This run uses the ASAP7 PDK with modified .lib files. The gates' delay, capacitance and power values were changed, so the results differ from those of the original ASAP7. The other PDK files (.lef, .gds, wire RC) are unchanged.

[config.mk]
export PLATFORM = asap7
export DESIGN_NAME = add_reducer_scheduler
export DESIGN_NICKNAME = d
export VERILOG_FILES = /design/src/rtl/add_reducer_scheduler.sv
export SDC_FILE = /design/constraint.sdc
export NUM_CORES = 1
export LEC_CHECK = 0
export BUFFER_PORTS_ARGS = -buffer_cell BUFx2_ASAP7_75t_R
export CELL_PAD_IN_SITES_DETAIL_PLACEMENT = 1
export CELL_PAD_IN_SITES_GLOBAL_PLACEMENT = 1
export CORE_MARGIN = 1.2
export CORE_UTILIZATION = 30
export CORNER = TC
export DETAILED_ROUTE_END_ITERATION = 8
export PLACE_DENSITY = 0.82
export SYNTH_ARGS = -nofsm -noshare
export SYNTH_HDL_FRONTEND = slang
export SYNTH_SLANG_ARGS = --single-unit
export TC_NLDM_LIB_FILES = /design/modified/asap7sc7p5t_AO_RVT_TT_nldm_211120.lib /design/modified/asap7sc7p5t_INVBUF_RVT_TT_nldm_220122.lib /design/modified/asap7sc7p5t_OA_RVT_TT_nldm_211120.lib /design/modified/asap7sc7p5t_SIMPLE_RVT_TT_nldm_211120.lib /design/modified/asap7sc7p5t_SEQ_RVT_TT_nldm_220123.lib
[constraint.sdc]
# times in ps, capacitances in fF
create_clock -name clock -period 1010 [get_ports clock]
set_input_delay 101 -clock clock [delete_from_list [all_inputs] [get_ports clock]]
set_output_delay 101 -clock clock [all_outputs]
set_load 2 [all_outputs]
[src/rtl/add_reducer_scheduler.sv]
// Job sequencer for a pipelined 8-input add reducer: streams beats out, tags them
// through a latency-matched shift register, and accumulates the tagged reductions.
module add_reducer_scheduler #(
  parameter int WORD_WIDTH      = 36,
  parameter int ADDENDS         = 8,
  parameter int REDUCER_LATENCY = 3,
  parameter int COUNT_WIDTH     = 8
) (
  input  logic                          clock,
  input  logic                          reset,
  input  logic                          start,
  input  logic [COUNT_WIDTH-1:0]        beat_count,
  output logic                          busy,
  input  logic                          in_valid,
  output logic                          in_ready,
  input  logic [ADDENDS*WORD_WIDTH-1:0] in_addends,
  output logic [ADDENDS*WORD_WIDTH-1:0] red_addends,
  input  logic [WORD_WIDTH-1:0]         red_reduction,
  output logic                          result_valid,
  input  logic                          result_ready,
  output logic [WORD_WIDTH-1:0]         result
);

  typedef enum logic [1:0] {IDLE, FEED, DRAIN, DONE} state_t;

  state_t                     state_q, state_d;
  logic [COUNT_WIDTH-1:0]     cnt_q, cnt_d;
  logic [WORD_WIDTH-1:0]      acc_q, acc_d;
  logic [WORD_WIDTH-1:0]      result_q, result_d;
  logic [REDUCER_LATENCY-1:0] tag_q, tag_d;
  logic [REDUCER_LATENCY-1:0] tag_rest;
  logic                       tag_in, tag_out, last_tag;

  always_ff @(posedge clock or posedge reset) begin
    if (reset) begin
      state_q  <= IDLE;
      cnt_q    <= '0;
      acc_q    <= '0;
      result_q <= '0;
      tag_q    <= '0;
    end else begin
      state_q  <= state_d;
      cnt_q    <= cnt_d;
      acc_q    <= acc_d;
      result_q <= result_d;
      tag_q    <= tag_d;
    end
  end

  always_comb begin
    state_d     = state_q;
    cnt_d       = cnt_q;
    acc_d       = acc_q;
    result_d    = result_q;
    tag_in      = 1'b0;
    in_ready    = 1'b0;
    red_addends = '0;

    tag_out  = tag_q[REDUCER_LATENCY-1];
    tag_rest = tag_q;
    tag_rest[REDUCER_LATENCY-1] = 1'b0;
    last_tag = tag_out && (tag_rest == '0);

    // Untagged reducer output is ignored; tags die on reset, discarding in-flight beats.
    if (tag_out) acc_d = acc_q + red_reduction;

    unique case (state_q)
      IDLE: begin
        if (start) begin
          acc_d = '0;
          if (beat_count != '0) begin
            cnt_d   = beat_count;
            state_d = FEED;
          end else begin
            result_d = '0;
            state_d  = DONE;
          end
        end
      end
      FEED: begin
        in_ready = 1'b1;
        if (in_valid) begin
          red_addends = in_addends;
          tag_in      = 1'b1;
          cnt_d       = cnt_q - 1'b1;
          if (cnt_q == COUNT_WIDTH'(1)) state_d = DRAIN;
        end
      end
      DRAIN: begin
        if (last_tag) begin
          result_d = acc_d;
          state_d  = DONE;
        end
      end
      DONE: begin
        if (result_ready) state_d = IDLE;
      end
      default: state_d = IDLE;
    endcase

    // Shift then insert keeps this valid for a single-stage pipe as well.
    tag_d    = tag_q << 1;
    tag_d[0] = tag_in;
  end

  assign busy         = (state_q != IDLE);
  assign result_valid = (state_q == DONE);
  assign result       = result_q;

endmodule

[asap7_excerpts/config.mk]
# Some lines of asap7/config.mk
# The design's config.mk overrides what is set with ?=.
export DONT_USE_CELLS          = *x1p*_ASAP7* *xp*_ASAP7*
export DONT_USE_CELLS          += SDF* ICG*
export IO_PLACER_H             ?= M4
export IO_PLACER_V             ?= M5
export MIN_ROUTING_LAYER       ?= M2
export MIN_CLK_ROUTING_LAYER   ?= M4
export MAX_ROUTING_LAYER       ?= M7
[asap7_excerpts/tech.lef]
# Some lines of asap7/lef/asap7_tech_1x_201209.lef
LAYER M1
  TYPE ROUTING ;
  DIRECTION VERTICAL ;
  PITCH 0.036 ;
  WIDTH 0.018 ;
END M1
LAYER M2
  TYPE ROUTING ;
  DIRECTION HORIZONTAL ;
  WIDTH 0.018 ;
  PITCH 0.045 0.036 ;
END M2
LAYER M3
  TYPE ROUTING ;
  DIRECTION VERTICAL ;
  PITCH 0.036 ;
  WIDTH 0.018 ;
END M3
LAYER M4
  TYPE ROUTING ;
  DIRECTION HORIZONTAL ;
  PITCH 0.048 ;
  WIDTH 0.024 ;
END M4
LAYER M5
  TYPE ROUTING ;
  DIRECTION VERTICAL ;
  PITCH 0.048 ;
  WIDTH 0.024 ;
END M5
LAYER M6
  TYPE ROUTING ;
  DIRECTION HORIZONTAL ;
  PITCH 0.064 ;
  WIDTH 0.032 ;
END M6
LAYER M7
  TYPE ROUTING ;
  DIRECTION VERTICAL ;
  PITCH 0.064 ;
  WIDTH 0.032 ;
  TYPE ROUTING ;
  DIRECTION VERTICAL ;
END M7
# Some lines of asap7/lef/asap7sc7p5t_28_R_1x_220121a.lef
SITE asap7sc7p5t
  CLASS CORE ;
  SIZE 0.054 BY 0.270 ;
END asap7sc7p5t
[asap7_excerpts/setRC.tcl]
# Some lines of asap7/setRC.tcl
# kohm/um and fF/um, for estimates until the routed wires are extracted.
set_layer_rc -layer M2 -resistance 4.62311E-02 -capacitance 1.84542E-01
set_layer_rc -layer M3 -resistance 3.63251E-02 -capacitance 1.53955E-01
set_layer_rc -layer M4 -resistance 2.03083E-02 -capacitance 1.89434E-01
set_layer_rc -layer M5 -resistance 1.93005E-02 -capacitance 1.71593E-01
set_layer_rc -layer M6 -resistance 1.18619E-02 -capacitance 1.76146E-01
set_layer_rc -layer M7 -resistance 1.25311E-02 -capacitance 1.47030E-01
set_wire_rc -signal -resistance 3.23151E-02 -capacitance 1.73323E-01
set_wire_rc -clock -resistance 5.13971E-02 -capacitance 1.44549E-01
[asap7_excerpts/modified/cells.lib]
/* modified .lib (not the original values) */
/* Excerpt of the modified library that the flow read. It holds, for a selection of cell families,
   the type with the most total area after synthesis (run 1). It also covers part of the worst setup
   path after synthesis (run 1). Some of that path's arcs have their delay table, with only the
   index points near the path's slews and loads. Where several tables fit an arc's edges, the
   slowest sets its delay; tables that set no delay on this path are left out. The other tables are
   samples, cut to their first index points. Units and nominal conditions, the same in each file,
   are given once. Other cells, attributes and tables are omitted. */
/* /design/modified/asap7sc7p5t_AO_RVT_TT_nldm_211120.lib (modified) */
library (asap7sc7p5t_AO_RVT_TT_nldm_211120) {
  delay_model : table_lookup;
  capacitive_load_unit (1,ff);
  leakage_power_unit : "1pW";
  time_unit : "1ps";
  voltage_unit : "1V";
  nom_voltage : 0.7;
  lu_table_template (delay_template_7x7_x1) {
    variable_1 : input_net_transition;
    variable_2 : total_output_net_capacitance;
  }
  cell (AO22x1_ASAP7_75t_R) {
    area : 0.13122;
    leakage_power () {
      value : 141.481;
    }
    pin (Y) {
      direction : output;
      function : "(A1 * A2) + (B1 * B2)";
    }
    pin (A1) {
      direction : input;
      capacitance : 0.31356;
    }
    pin (A2) {
      direction : input;
      capacitance : 0.343204;
    }
    pin (B1) {
      direction : input;
      capacitance : 0.333423;
    }
    pin (B2) {
      direction : input;
      capacitance : 0.355691;
    }
  }
  cell (AOI211x1_ASAP7_75t_R) {
    area : 0.17496;
    pin (Y) {
      direction : output;
      function : "(!A1 * !B * !C) + (!A2 * !B * !C)";
      timing () {
        related_pin : "A2";
        timing_sense : negative_unate;
        timing_type : combinational;
        cell_fall (delay_template_7x7_x1) {
          index_1 ("10, 20");
          index_2 ("0.72, 1.44, 2.88, 5.76");
          values ( \
            "18.8383, 23.7242, 33.3106, 52.3198", \
            "22.4058, 27.2949, 36.9987, 55.8515" \
          );
        }
      }
    }
    pin (A1) {
      direction : input;
      capacitance : 0.689936;
    }
    pin (A2) {
      direction : input;
      capacitance : 0.760249;
    }
    pin (B) {
      direction : input;
      capacitance : 0.739764;
    }
    pin (C) {
      direction : input;
      capacitance : 0.80992;
    }
  }
}
/* /design/modified/asap7sc7p5t_INVBUF_RVT_TT_nldm_220122.lib (modified) */
library (asap7sc7p5t_INVBUF_RVT_TT_nldm_211120) {
  lu_table_template (delay_template_7x7_x1) {
    variable_1 : input_net_transition;
    variable_2 : total_output_net_capacitance;
  }
  cell (BUFx2_ASAP7_75t_R) {
    area : 0.0729;
    leakage_power () {
      value : 260.574;
    }
    pin (Y) {
      direction : output;
      function : "A";
      timing () {
        related_pin : "A";
        timing_sense : positive_unate;
        timing_type : combinational;
        cell_rise (delay_template_7x7_x1) {
          index_1 ("5, 10");
          index_2 ("1.44, 2.88");
          values ( \
            "15.5966, 18.6502", \
            "17.2338, 20.2232" \
          );
        }
      }
    }
    pin (A) {
      direction : input;
      capacitance : 0.491537;
    }
  }
  cell (INVx1_ASAP7_75t_R) {
    area : 0.04374;
    leakage_power () {
      value : 72.6455;
    }
    pin (Y) {
      direction : output;
      function : "!A";
      timing () {
        related_pin : "A";
        timing_sense : negative_unate;
        timing_type : combinational;
        cell_rise (delay_template_7x7_x1) {
          index_1 ("5, 10");
          index_2 ("0.72, 1.44, 2.88");
          values ( \
            "11.3968, 16.2381, 25.6996", \
            "14.3539, 19.1662, 28.5663" \
          );
        }
      }
    }
    pin (A) {
      direction : input;
      capacitance : 0.446348;
    }
  }
}
/* /design/modified/asap7sc7p5t_OA_RVT_TT_nldm_211120.lib (modified) */
library (asap7sc7p5t_OA_RVT_TT_nldm_211120) {
  lu_table_template (delay_template_7x7_x1) {
    variable_1 : input_net_transition;
    variable_2 : total_output_net_capacitance;
  }
  cell (OA211x2_ASAP7_75t_R) {
    area : 0.11664;
    leakage_power () {
      value : 291.541;
    }
    pin (Y) {
      direction : output;
      function : "(A1 * B * C) + (A2 * B * C)";
      timing () {
        related_pin : "A2";
        timing_sense : positive_unate;
        timing_type : combinational;
        cell_fall (delay_template_7x7_x1) {
          index_1 ("20, 40, 80");
          index_2 ("1.44, 2.88");
          values ( \
            "43.3101, 48.0947", \
            "51.3693, 56.0946", \
            "64.4859, 69.4533" \
          );
        }
      }
    }
    pin (A1) {
      direction : input;
      capacitance : 0.400235;
    }
    pin (A2) {
      direction : input;
      capacitance : 0.423865;
    }
    pin (B) {
      direction : input;
      capacitance : 0.322926;
    }
    pin (C) {
      direction : input;
      capacitance : 0.331652;
    }
  }
}
/* /design/modified/asap7sc7p5t_SIMPLE_RVT_TT_nldm_211120.lib (modified) */
library (asap7sc7p5t_SIMPLE_RVT_TT_nldm_211120) {
  lu_table_template (delay_template_7x7_x1) {
    variable_1 : input_net_transition;
    variable_2 : total_output_net_capacitance;
  }
  power_lut_template (power_template_7x7_x1) {
    variable_1 : input_transition_time;
    variable_2 : total_output_net_capacitance;
  }
  cell (AND2x2_ASAP7_75t_R) {
    area : 0.08748;
    leakage_power () {
      value : 304.066;
    }
    pin (Y) {
      direction : output;
      function : "(A * B)";
      internal_power () {
        related_pin : "B";
        rise_power (power_template_7x7_x1) {
          index_1 ("5, 10, 20");
          index_2 ("1.44, 2.88");
          values ( \
            "0.106809, 0.111645", \
            "0.104746, 0.109529", \
            "0.10103, 0.103806" \
          );
        }
      }
    }
    pin (A) {
      direction : input;
      capacitance : 0.497826;
    }
    pin (B) {
      direction : input;
      capacitance : 0.542112;
    }
  }
  cell (AND2x4_ASAP7_75t_R) {
    area : 0.1458;
    pin (Y) {
      direction : output;
      function : "(A * B)";
      timing () {
        related_pin : "B";
        timing_sense : positive_unate;
        timing_type : combinational;
        cell_rise (delay_template_7x7_x1) {
          index_1 ("20, 40, 80");
          index_2 ("2.88, 5.76");
          values ( \
            "32.7279, 37.7275", \
            "39.5816, 44.7063", \
            "48.685, 53.8604" \
          );
        }
      }
    }
    pin (A) {
      direction : input;
      capacitance : 1.0535;
    }
    pin (B) {
      direction : input;
      capacitance : 1.01601;
    }
  }
  cell (AND3x2_ASAP7_75t_R) {
    area : 0.10206;
    pin (Y) {
      direction : output;
      function : "(A * B * C)";
      timing () {
        related_pin : "C";
        timing_sense : positive_unate;
        timing_type : combinational;
        cell_rise (delay_template_7x7_x1) {
          index_1 ("10, 20, 40");
          index_2 ("1.44, 2.88");
          values ( \
            "41.2576, 47.1804", \
            "43.7195, 49.6304", \
            "48.1713, 54.1496" \
          );
        }
      }
    }
    pin (A) {
      direction : input;
      capacitance : 0.608172;
    }
    pin (B) {
      direction : input;
      capacitance : 0.567329;
    }
    pin (C) {
      direction : input;
      capacitance : 0.601637;
    }
  }
  cell (MAJx2_ASAP7_75t_R) {
    area : 0.13122;
    leakage_power () {
      value : 468.006;
    }
    pin (Y) {
      direction : output;
      function : "(A * B) + (A * C) + (B * C)";
      timing () {
        related_pin : "A";
        timing_sense : positive_unate;
        timing_type : combinational;
        cell_rise (delay_template_7x7_x1) {
          index_1 ("5, 10, 20");
          index_2 ("1.44, 2.88, 5.76");
          values ( \
            "19.4078, 22.8516, 28.699", \
            "20.7289, 24.1659, 30.013", \
            "23.6259, 27.0494, 32.8958" \
          );
        }
      }
    }
    pin (A) {
      direction : input;
      capacitance : 0.567737;
    }
    pin (B) {
      direction : input;
      capacitance : 1.07132;
    }
    pin (C) {
      direction : input;
      capacitance : 0.91106;
    }
  }
  cell (NAND2x1_ASAP7_75t_R) {
    area : 0.08748;
    leakage_power () {
      value : 174.26;
    }
    pin (Y) {
      direction : output;
      function : "(!A) + (!B)";
      timing () {
        related_pin : "A";
        timing_sense : negative_unate;
        timing_type : combinational;
        cell_rise (delay_template_7x7_x1) {
          index_1 ("5, 10");
          index_2 ("0.72, 1.44, 2.88");
          values ( \
            "9.33939, 12.0072, 17.2105", \
            "10.8833, 13.6386, 18.8246" \
          );
        }
      }
    }
    pin (A) {
      direction : input;
      capacitance : 1.03969;
    }
    pin (B) {
      direction : input;
      capacitance : 1.03985;
    }
  }
  cell (NOR2x1_ASAP7_75t_R) {
    area : 0.08748;
    leakage_power () {
      value : 213.363;
    }
    pin (Y) {
      direction : output;
      function : "(!A * !B)";
      timing () {
        related_pin : "A";
        timing_sense : negative_unate;
        timing_type : combinational;
        cell_rise (delay_template_7x7_x1) {
          index_1 ("5, 10");
          index_2 ("0.72, 1.44");
          values ( \
            "11.3953, 14.84", \
            "13.2414, 16.7134" \
          );
        }
      }
    }
    pin (A) {
      direction : input;
      capacitance : 0.791074;
    }
    pin (B) {
      direction : input;
      capacitance : 0.803572;
    }
  }
  cell (OR3x1_ASAP7_75t_R) {
    area : 0.08748;
    leakage_power () {
      value : 145.216;
    }
    pin (Y) {
      direction : output;
      function : "(A) + (B) + (C)";
    }
    pin (A) {
      direction : input;
      capacitance : 0.437717;
    }
    pin (B) {
      direction : input;
      capacitance : 0.409266;
    }
    pin (C) {
      direction : input;
      capacitance : 0.409478;
    }
  }
  cell (OR4x1_ASAP7_75t_R) {
    area : 0.10206;
    pin (Y) {
      direction : output;
      function : "(A) + (B) + (C) + (D)";
      timing () {
        related_pin : "D";
        timing_sense : positive_unate;
        timing_type : combinational;
        cell_fall (delay_template_7x7_x1) {
          index_1 ("5, 10, 20");
          index_2 ("0.72, 1.44");
          values ( \
            "39.6079, 44.0044", \
            "40.6994, 45.0822", \
            "42.7129, 47.1183" \
          );
        }
      }
    }
    pin (A) {
      direction : input;
      capacitance : 0.441169;
    }
    pin (B) {
      direction : input;
      capacitance : 0.408373;
    }
    pin (C) {
      direction : input;
      capacitance : 0.405355;
    }
    pin (D) {
      direction : input;
      capacitance : 0.419752;
    }
  }
  cell (TIEHIx1_ASAP7_75t_R) {
    area : 0.04374;
    leakage_power () {
      value : 2.2973;
    }
    pin (H) {
      direction : output;
      function : "1";
    }
  }
  cell (XNOR2x1_ASAP7_75t_R) {
    area : 0.17496;
    pin (Y) {
      direction : output;
      function : "(A * B) + (!A * !B)";
      timing () {
        related_pin : "B";
        timing_sense : positive_unate;
        timing_type : combinational;
        when : "A";
        cell_fall (delay_template_7x7_x1) {
          index_1 ("10, 20, 40, 80");
          index_2 ("0.72, 1.44");
          values ( \
            "31.4488, 35.4188", \
            "37.2214, 41.1978", \
            "46.7331, 50.7828", \
            "59.8787, 64.0689" \
          );
        }
      }
    }
    pin (A) {
      direction : input;
      capacitance : 1.18526;
    }
    pin (B) {
      direction : input;
      capacitance : 1.18275;
    }
  }
  cell (XNOR2x2_ASAP7_75t_R) {
    area : 0.16038;
    leakage_power () {
      value : 553.497;
    }
    pin (Y) {
      direction : output;
      function : "(A * B) + (!A * !B)";
      internal_power () {
        related_pin : "B";
        when : "!A";
        rise_power (power_template_7x7_x1) {
          index_1 ("5, 10, 20");
          index_2 ("1.44, 2.88, 5.76");
          values ( \
            "0.39665, 0.402998, 0.409237", \
            "0.393443, 0.399528, 0.405539", \
            "0.388721, 0.394806, 0.401158" \
          );
        }
      }
    }
    pin (A) {
      direction : input;
      capacitance : 0.758671;
    }
    pin (B) {
      direction : input;
      capacitance : 0.733471;
    }
  }
}
/* /design/modified/asap7sc7p5t_SEQ_RVT_TT_nldm_220123.lib (modified) */
library (asap7sc7p5t_SEQ_RVT_TT_nldm_220123) {
  lu_table_template (delay_template_7x7) {
    variable_1 : input_net_transition;
    variable_2 : total_output_net_capacitance;
  }
  power_lut_template (passive_power_template_7x1) {
    variable_1 : input_transition_time;
  }
  cell (DFFASRHQNx1_ASAP7_75t_R) {
    area : 0.37908;
    leakage_power () {
      value : 453.031;
    }
    pin (QN) {
      direction : output;
      function : "IQN";
      timing () {
        related_pin : "CLK";
        timing_sense : non_unate;
        timing_type : rising_edge;
        cell_rise (delay_template_7x7) {
          index_1 ("5, 10, 20");
          index_2 ("0.72, 1.44");
          values ( \
            "45.1317, 49.6959", \
            "46.6494, 51.2121", \
            "49.6022, 54.1801" \
          );
        }
      }
    }
    pin (CLK) {
      direction : input;
      capacitance : 0.374948;
      internal_power () {
        when : "(!D * !RESETN * !SETN * !QN)";
        rise_power (passive_power_template_7x1) {
          index_1 ("5, 10, 20");
          values ( \
            "0.173559, 0.17167, 0.168498" \
          );
        }
      }
    }
    pin (D) {
      direction : input;
      capacitance : 0.45496;
    }
    pin (RESETN) {
      direction : input;
      capacitance : 0.59923;
    }
    pin (SETN) {
      direction : input;
      capacitance : 0.874355;
    }
    ff (IQN,IQNN) {
      clear : "!SETN";
      clocked_on : "CLK";
      next_state : "!D";
      preset : "!RESETN";
    }
  }
}
(results with the modified .lib)
# The excerpt's cells in the synthesized netlist (run 1)
synth_cells_by_type:
  columns: ["lib_cell", "n", "total_area_um2"]
  rows:
  - ["AND2x2", 387, 33.855]
  - ["DFFASRHQNx1", 85, 32.222]
  - ["XNOR2x2", 68, 10.906]
  - ["AO22x1", 40, 5.249]
  - ["INVx1", 106, 4.636]
  - ["BUFx2", 54, 3.937]
  - ["XNOR2x1", 20, 3.499]
  - ["NAND2x1", 29, 2.537]
  - ["MAJx2", 19, 2.493]
  - ["OA211x2", 17, 1.983]
  - ["OR3x1", 16, 1.400]
  - ["NOR2x1", 7, 0.612]
  - ["AOI211x1", 3, 0.525]
  - ["OR4x1", 4, 0.408]
  - ["AND2x4", 1, 0.146]
  - ["AND3x2", 1, 0.102]
  - ["TIEHIx1", 1, 0.044]
  - ["other types (28)", 183, 21.228]
  - ["all cells", 1041, 125.782]

# Cell delays on the worst setup path before layout (run 1)
# Ideal clock, no wire load.
synth_launch:
  path_type: "in2reg"
  port_arrival_ps: 101.0
synth_path_arcs:
  columns: ["lib_cell", "arc", "edges", "input_slew_ps", "fanout", "load_fF", "arc_delay_ps"]
  rows:
  - ["XNOR2x1", "B->Y", "rise->rise", 0.0, 2, 1.51, 33.6]
  - ["AND2x4", "B->Y", "rise->rise", 41.9, 3, 2.18, 38.8]
  - ["AND3x1", "C->Y", "rise->rise", 15.5, 2, 0.92, 36.8]
  - ["AND3x1", "C->Y", "rise->rise", 20.6, 1, 0.75, 36.8]
  - ["AOI211x1", "A2->Y", "rise->fall", 19.0, 4, 2.00, 30.7]
  - ["OA211x2", "A2->Y", "fall->fall", 42.9, 1, 0.42, 49.0]
  - ["OR4x1", "D->Y", "fall->fall", 14.6, 1, 0.32, 39.2]
  - ["OA211x2", "B->Y", "fall->fall", 12.1, 2, 1.94, 47.1]
  - ["XNOR2x1", "B->Y", "fall->fall", 21.0, 2, 1.19, 40.3]
  - ["OAI21x1", "A2->Y", "fall->rise", 29.9, 1, 0.60, 18.6]
  - ["AND3x2", "C->Y", "rise->rise", 20.4, 1, 0.45, 39.8]
synth_path_end:
  arrival_time_ps: 511.6
  t_required_ps: 989.4
  slack_ps: 477.9

(results with the modified .lib)
==> metrics.txt, run 1 <==
Filler cells=3029; Wirelength per Cell=3.69 um; Setup Total Neg Slack=0 ps; CTS sink cnt=85; relative slew slack=0.346; Multi-input gate area=84.8 um2; die area=523 um2; clk_skew=3.77 ps; antenna-violating nets left=0; Yosys cell types=45; antenna cells=0; commonest non-fill, non-tap cell in the layout=BUFx2; sequential area share after synthesis=0.256; Worst Path Required=909 ps; Critical Path End Type=output port; die height=22.9 um; asr flop ratio synth=1.00; HPWL after DPL=6340 um; cell area after synthesis=126 um2; CTS root buffer=BUFx4; unrepaired setup endpoints after global routing=false; largest net degree at the start of global routing=144; total CTS buffers=9; Worst-Skew Late Latency=59 ps; Yosys reg bits=85; Post-Place Cells=1890; Critical Path End=red_addends[235]; routability cong.=0.711; total of max-cap violations=0; Area Growth Syn to Fin=43.7%; Yosys warnings=1; final setup violation count=0; crit path DAT=534 ps; maximum vdd drop=975 uV; WHS=53.0 ps; Total GRT Usage=0.156; final worst-path cycle share=0.628; Post-CTS Setup Bufs=0; Crit Path Class=flip-flop to output port; reg-to-reg slack, setup=453 ps; non-filler cells in the finished layout=1905; TritonRoute pass-1 iters=4; DRC viols=0; Routed WL=7020 um; CTS tree=done; Least-Margin Pin Slew=209 ps; crit path from=state_q[0]$_DFFE_PP0P_; first-pass GRT wire length=9420 um; Hold WC Path Type=primary input to flip-flop; Top FF cell, synth=DFFASRHQNx1; cts hold-fix bufs=0; Core ar.=413 um2; I/O Buffers=663; Site Rows=75; crit path time final=635 ps; Crit Path Max Fanout=143; share of cells above drive strength 1=0.703; fmax=1580 MHz; Iteration-0 DRC Markers=211; syn_area_per_cell=0.121 um2; register area=32.2 um2; cell count after synthesis=1041; GRT Residual Overflow=0; Resize count post-CTS=0; H-tree depth=3; Nets=2089; Pleak=323 nW; R2R depth=11; initial core utilization=0.304; PD cells=3600 nW/um2; Worst Setup Start Kind=flip-flop; reg2reg end=result[35]$_DFFE_PP0P_; Hold Fails Final Rpt=0; vias post-DR=12800; Ports=664; register clock-pin slew on the reported worst setup and hold paths=22 ps; Die W=22.9 um; status=complete, no violations; vias in the first global route=12800; maximum clock path buffer count=2; max-slew violations=0; via-per-instance ratio=6.74; most frequent cells in the layout=BUFx2 (663), AND2x2 (387), INVx1 (105); r2r startpoint=acc_q[4]$_DFF_PP0_
## how the worst min path moves through the flow
stage	slack [ps]	end	from	cells past startpoint
final	53	state_q[1]$_DFFE_PP0P_	result_ready	2
after global routing	50	state_q[1]$_DFFE_PP0P_	result_ready	2
after CTS	51	state_q[1]$_DFFE_PP0P_	result_ready	2
after detailed placement	51	result[35]$_DFFE_PP0P_	result[35]$_DFFE_PP0P_	1
after global placement	52	result[35]$_DFFE_PP0P_	result[35]$_DFFE_PP0P_	1
after floorplan	49	result[35]$_DFFE_PP0P_	result[35]$_DFFE_PP0P_	1
## cell families after synthesis
| kind of cell | synth area share |
|---|---|
| compound gates | 0.172 |
| xor+xnor | 0.127 |
| fa+ha+maj | 0.0214 |
| buf+inv | 0.0693 |
| flops | 0.256 |
| other cells | 0.000348 |
| simple gates | 0.353 |
## registers in the layout, indices dropped and copies added (netlist names)
register  count
acc_q        36
result       36
tag_q         3
state_q       2
cnt_q         8
## cells in the mapped netlist (2+ instances only)
cell type    instances  area share
AO221x1              7      0.0081
AND2x2             387        0.27
AOI221x1             4      0.0065
OR3x1               16       0.011
OAI22x1              5      0.0058
XNOR2x1             20       0.028
AO21x1              25       0.017
AOI22x1              4      0.0046
INVx1              106       0.037
NAND3x1              3      0.0038
OR4x1                4      0.0032
AND3x1              34       0.024
NOR2x1               7      0.0049
MAJx2               19       0.020
OA21x2              19       0.015
XOR2x2               9       0.011
DFFASRHQNx1         85        0.26
XNOR2x2             68       0.087
NAND2x1             29       0.020
BUFx2               54       0.031
OA31x2               3      0.0052
OA22x2               2      0.0023
AO32x1               8      0.0074
AOI211x1             3      0.0042
AO22x1              40       0.042
AND4x1               4      0.0032
OA211x2             17       0.016
OR2x2               13      0.0090
AOI21x1             13       0.012
AO31x2               2      0.0037
OAI21x1             17       0.016
## final cells by class
type,count,area share
Inverter,107,0.0261
Clock inverter,2,0.000968
Sequential cell,85,0.178
Tap cell,150,0.0242
Clock buffer,13,0.00944
Timing Repair Buffer,670,0.271
Tie cell,85,0.0206
Multi-Input combinational cell,793,0.469
## routing by layer
layer  routed length, um  GRT usage  vias to the layer above
M5                  1160      0.155                        4
M1                     -          -                     4656
M4                  1250      0.131                      395
M2                  1830      0.235                     6613
M6                     0          0                        0
M3                  2780      0.268                     1171
M7                     0          0                        -
## metrics by stage
| stage | worst slack [ps] | util | power (mW) | cell area, um2 |
|---|---|---|---|---|
| finish | 375 | 0.437 | 0.650 | 181 |
| floorplan | 478 | - | 0.475 | 129 |
| CTS | 393 | 0.437 | 0.652 | 181 |
| global placement | 423 | 0.433 | 0.591 | 179 |
| global route | 349 | 0.437 | 0.682 | 181 |
| detailed placement | 413 | 0.433 | 0.598 | 179 |
## where the power goes
part           leakage (nW)  switching (mW)  internal (mW)
clock network          4.56          0.0312         0.0212
registers              21.0          0.0382         0.0926
logic                   297           0.263          0.204
## critical path: stages (launching register included)
cell,delay [ps]
DFFASRHQNx1,83
INVx1,64
AND3x1,59
BUFx6f,61
BUFx3,76
AND2x2,54
BUFx2,22
No activity file was read; power rests on OpenSTA's default activity.
==> run 2, diff against run 1 <==
Settings changed: ABC_AREA set to 1, PLACE_DENSITY 0.82 to 0.81.
Clock period 1010 ps to 545 ps, I/O delays scaled along.
(results with the modified .lib)
==> run 2 against run 1 <==
- synthesized cell count rose by 38%
- critical path depth did not move
- routed wire length rose by 15%
- final area rose by 17%
- first-iteration DRC count rose by 75%
- die area rose by 21%
- sequential power rose by 81%
- setup slack got worse by 330 ps
==> metrics.txt, run 2 <==
status=complete, no violations; Pwr Total=1.58 mW (+140%); crit path time final=501 ps; antenna-violating nets left=0 (unchanged); Ports=664 (unchanged); slowest stage delay, CP=81 ps (about the same); Wirelength per Cell=3.50 um (-4.9%); R2R depth=15 (+4); Area contributors post-synth=DFFASRHQNx1 (21%), AND3x1 (17%), NAND2x1 (13%); final worst-path cycle share=0.919; asr flop ratio synth=1.00 (unchanged); Hold WC Path Type=primary input to flip-flop; Least-Margin Pin Slew=292 ps (+82.7 ps); PD cells=7460 nW/um2 (+110%); largest family of logic cells by synthesized area=simple AND/OR/NAND/NOR gates; die height=25.1 um (+9.9%); most frequent cells in the layout=BUFx2 (662), AND3x1 (294), NAND2x1 (224); Post-Place Cells=2280 (+21%); Worst Path Required=491 ps (-419 ps); Filler cells=3671 (+21%); Yosys cell types=36 (-20%); Critical Path End Type=output port; HPWL after DPL=7170 um (+13%); Core ar.=508 um2 (+23%); antenna cells=0 (unchanged); Post-CTS Setup Bufs=0 (unchanged); Hold Fails Final Rpt=0 (unchanged); register clock-pin slew on the reported worst setup and hold paths=16 ps (-6 ps); vias post-DR=16200 (+26%); GRT Residual Overflow=0 (unchanged); Crit Path Class=flip-flop to output port; I/O Buffers=663 (unchanged); non-filler cells in the finished layout=2296 (+21%); crit path DAT=446 ps (-87 ps); Setup Total Neg Slack=0 ps (unchanged); Nets=2463 (+18%); commonest non-fill, non-tap cell in the layout=BUFx2; Iteration-0 DRC Markers=369 (+75%); Routed WL=8050 um (+15%); cell count after synthesis=1435 (+38%); max-slew violations=0 (unchanged); top-area cell type share of the netlist area=0.208 (-0.0616); maximum clock path buffer count=2 (unchanged); Total GRT Usage=0.147 (-0.00912); Adder-Cell Fraction of Synth Area=0.0157 (-0.00576); CTS tree=done; reg-to-reg slack, setup=106 ps (-347 ps); Area Growth Syn to Fin=36.3%; total CTS buffers=9 (unchanged); cell area after synthesis=155 um2 (+23%); DRC viols=0 (unchanged); initial core utilization=0.305 (+0.00115); CP Depth=6 (unchanged); Top FF cell, synth=DFFASRHQNx1; Synth top cells by count=AND3x1 (294), NAND2x1 (224), INVx1 (147); cts hold-fix bufs=0 (unchanged); Worst-Skew Late Latency=53 ps (-6 ps); H-tree depth=3 (unchanged); via-per-instance ratio=7.06 (+4.8%); total of max-cap violations=0 (unchanged); most common cell in the synthesized netlist=AND3x1; Die W=25.1 um (+9.9%); Site Rows=83 (+11%); sequential area share after synthesis=0.208 (-0.0486); syn_area_per_cell=0.108 um2 (-10%); simple logic cell fraction of the synthesized area=0.463 (+0.110); unrepaired setup endpoints after global routing=false; Pleak=327 nW (+1.3%); routability cong.=0.705 (-0.87%); final setup violation count=0 (unchanged); maximum vdd drop=2910 uV (+200%); critical path cell sequence=INVx1 > NOR2x1 > BUFx3 > BUFx6f > AND3x1 > BUFx2; Synth area leader=DFFASRHQNx1; first-pass GRT wire length=11000 um (+16%); largest net degree at the start of global routing=144 (unchanged); relative slew slack=0.0878 (-0.258); vias in the first global route=15600 (+22%); CP Buf/Inv Count=4 (unchanged); Yosys reg bits=85 (unchanged); CTS sink cnt=85 (unchanged); WHS Path Cells=3 (+1); TritonRoute pass-1 iters=5 (+1); CTS root buffer=BUFx8; slowest stage cell, crit path=AND3x1; fmax=2000 MHz; xor and xnor area share after synthesis=0.0193 (-0.108); Crit Path Max Fanout=143 (unchanged); CP delay by family, top=buffers and inverters; clk_skew=4.59 ps (+0.829 ps); share of cells above drive strength 1=0.418 (-0.284); die area=632 um2 (+21%); Resize count post-CTS=0 (unchanged); Yosys warnings=1 (unchanged); Worst Setup Start Kind=flip-flop; Compound-Gate Fraction of Synth Area=0.182 (+0.00966)
## run 2: changes by cell type after synthesis, moves of 41 or more
| cell | before | now |
|---|---|---|
| NOR2x1 | 7 | 136 |
| AND3x1 | 34 | 294 |
| AND2x2 | 387 | 13 |
| INVx2 | 1 | 53 |
| AOI21x1 | 13 | 92 |
| INVx1 | 106 | 147 |
| XNOR2x2 | 68 | 2 |
| NAND2x1 | 29 | 224 |
| OAI21x1 | 17 | 94 |
## run 2: final cells by class
cell class | instances | area [um2] | area share
clock buffers | 11 | 2.45 | 0.0116
clock inverters | 5 | 1.39 | 0.00655
inverters | 223 | 11.4 | 0.0539
multi-input cells | 1043 | 105 | 0.499
flip-flops and latches | 85 | 32.2 | 0.152
well taps | 166 | 4.84 | 0.0229
tie cells | 85 | 3.72 | 0.0176
repair buffers | 678 | 50.1 | 0.237
## run 2: final timing paths
check	end	startpoint
max in group asynchronous	acc_q[9]$_DFF_PP0_	reset
hold / removal	cnt_q[4]$_DFFE_PP0P_	beat_count[4]
setup reg to reg	acc_q[20]$_DFF_PP0_	acc_q[0]$_DFF_PP0_
setup / recovery	red_addends[240]	state_q[1]$_DFFE_PP0P_
hold reg to reg	tag_q[2]$_DFF_PP0_	tag_q[1]$_DFF_PP0_
min in group asynchronous	result[35]$_DFFE_PP0P_	reset
## run 2: routing by layer
layer  routed length, um  part of all wire  vias up  GRT usage
M7                     0                 0        -          0
M6                    62            0.0077        6     0.0106
M5                   647             0.080       14     0.0666
M4                  1390              0.17      475      0.121
M3                  3680              0.46     1325      0.291
M2                  2270              0.28     8494      0.242
M1                     -                 -     5898          -
## run 2: kinds of logic (layout without fill, tap and decap cells)
| kind of cell | Yosys count | in the layout |
|---|---|---|
| other | 1 | 85 |
| adders and majority gates | 18 | 18 |
| AOI/OAI and AO/OA | 246 | 246 |
| buffers and inverters | 306 | 917 |
| DFF | 85 | 85 |
| xor gates and xnor gates | 18 | 18 |
| and+or+nand+nor | 761 | 761 |
## run 2: where the power goes
group | switching, mW | total [mW] | internal [mW] | leakage (nW)
registers | 0.0730 | 0.237 | 0.164 | 21.1
logic | 0.845 | 1.20 | 0.359 | 298
clock network | 0.0708 | 0.136 | 0.0657 | 7.78
## run 2: metrics by stage
| step | hold slack [ps] | instance area (um2) | util | worst slack [ps] |
|---|---|---|---|---|
| CTS | 26.4 | 212 | 0.416 | 88.5 |
| floorplan | 47.2 | 159 | - | 140 |
| finish | 28.7 | 212 | 0.416 | 44.3 |
| detailed placement | 49.0 | 208 | 0.409 | 108 |
| global placement | 48.2 | 208 | 0.409 | 114 |
| global route | 26.3 | 212 | 0.416 | 34.0 |
## run 2: worst min-delay path: cells and delay by family
kind / cells / cell delay [ps]
buf+inv: 1 / 15
compound gates: 1 / 10
simple gates: 1 / 13
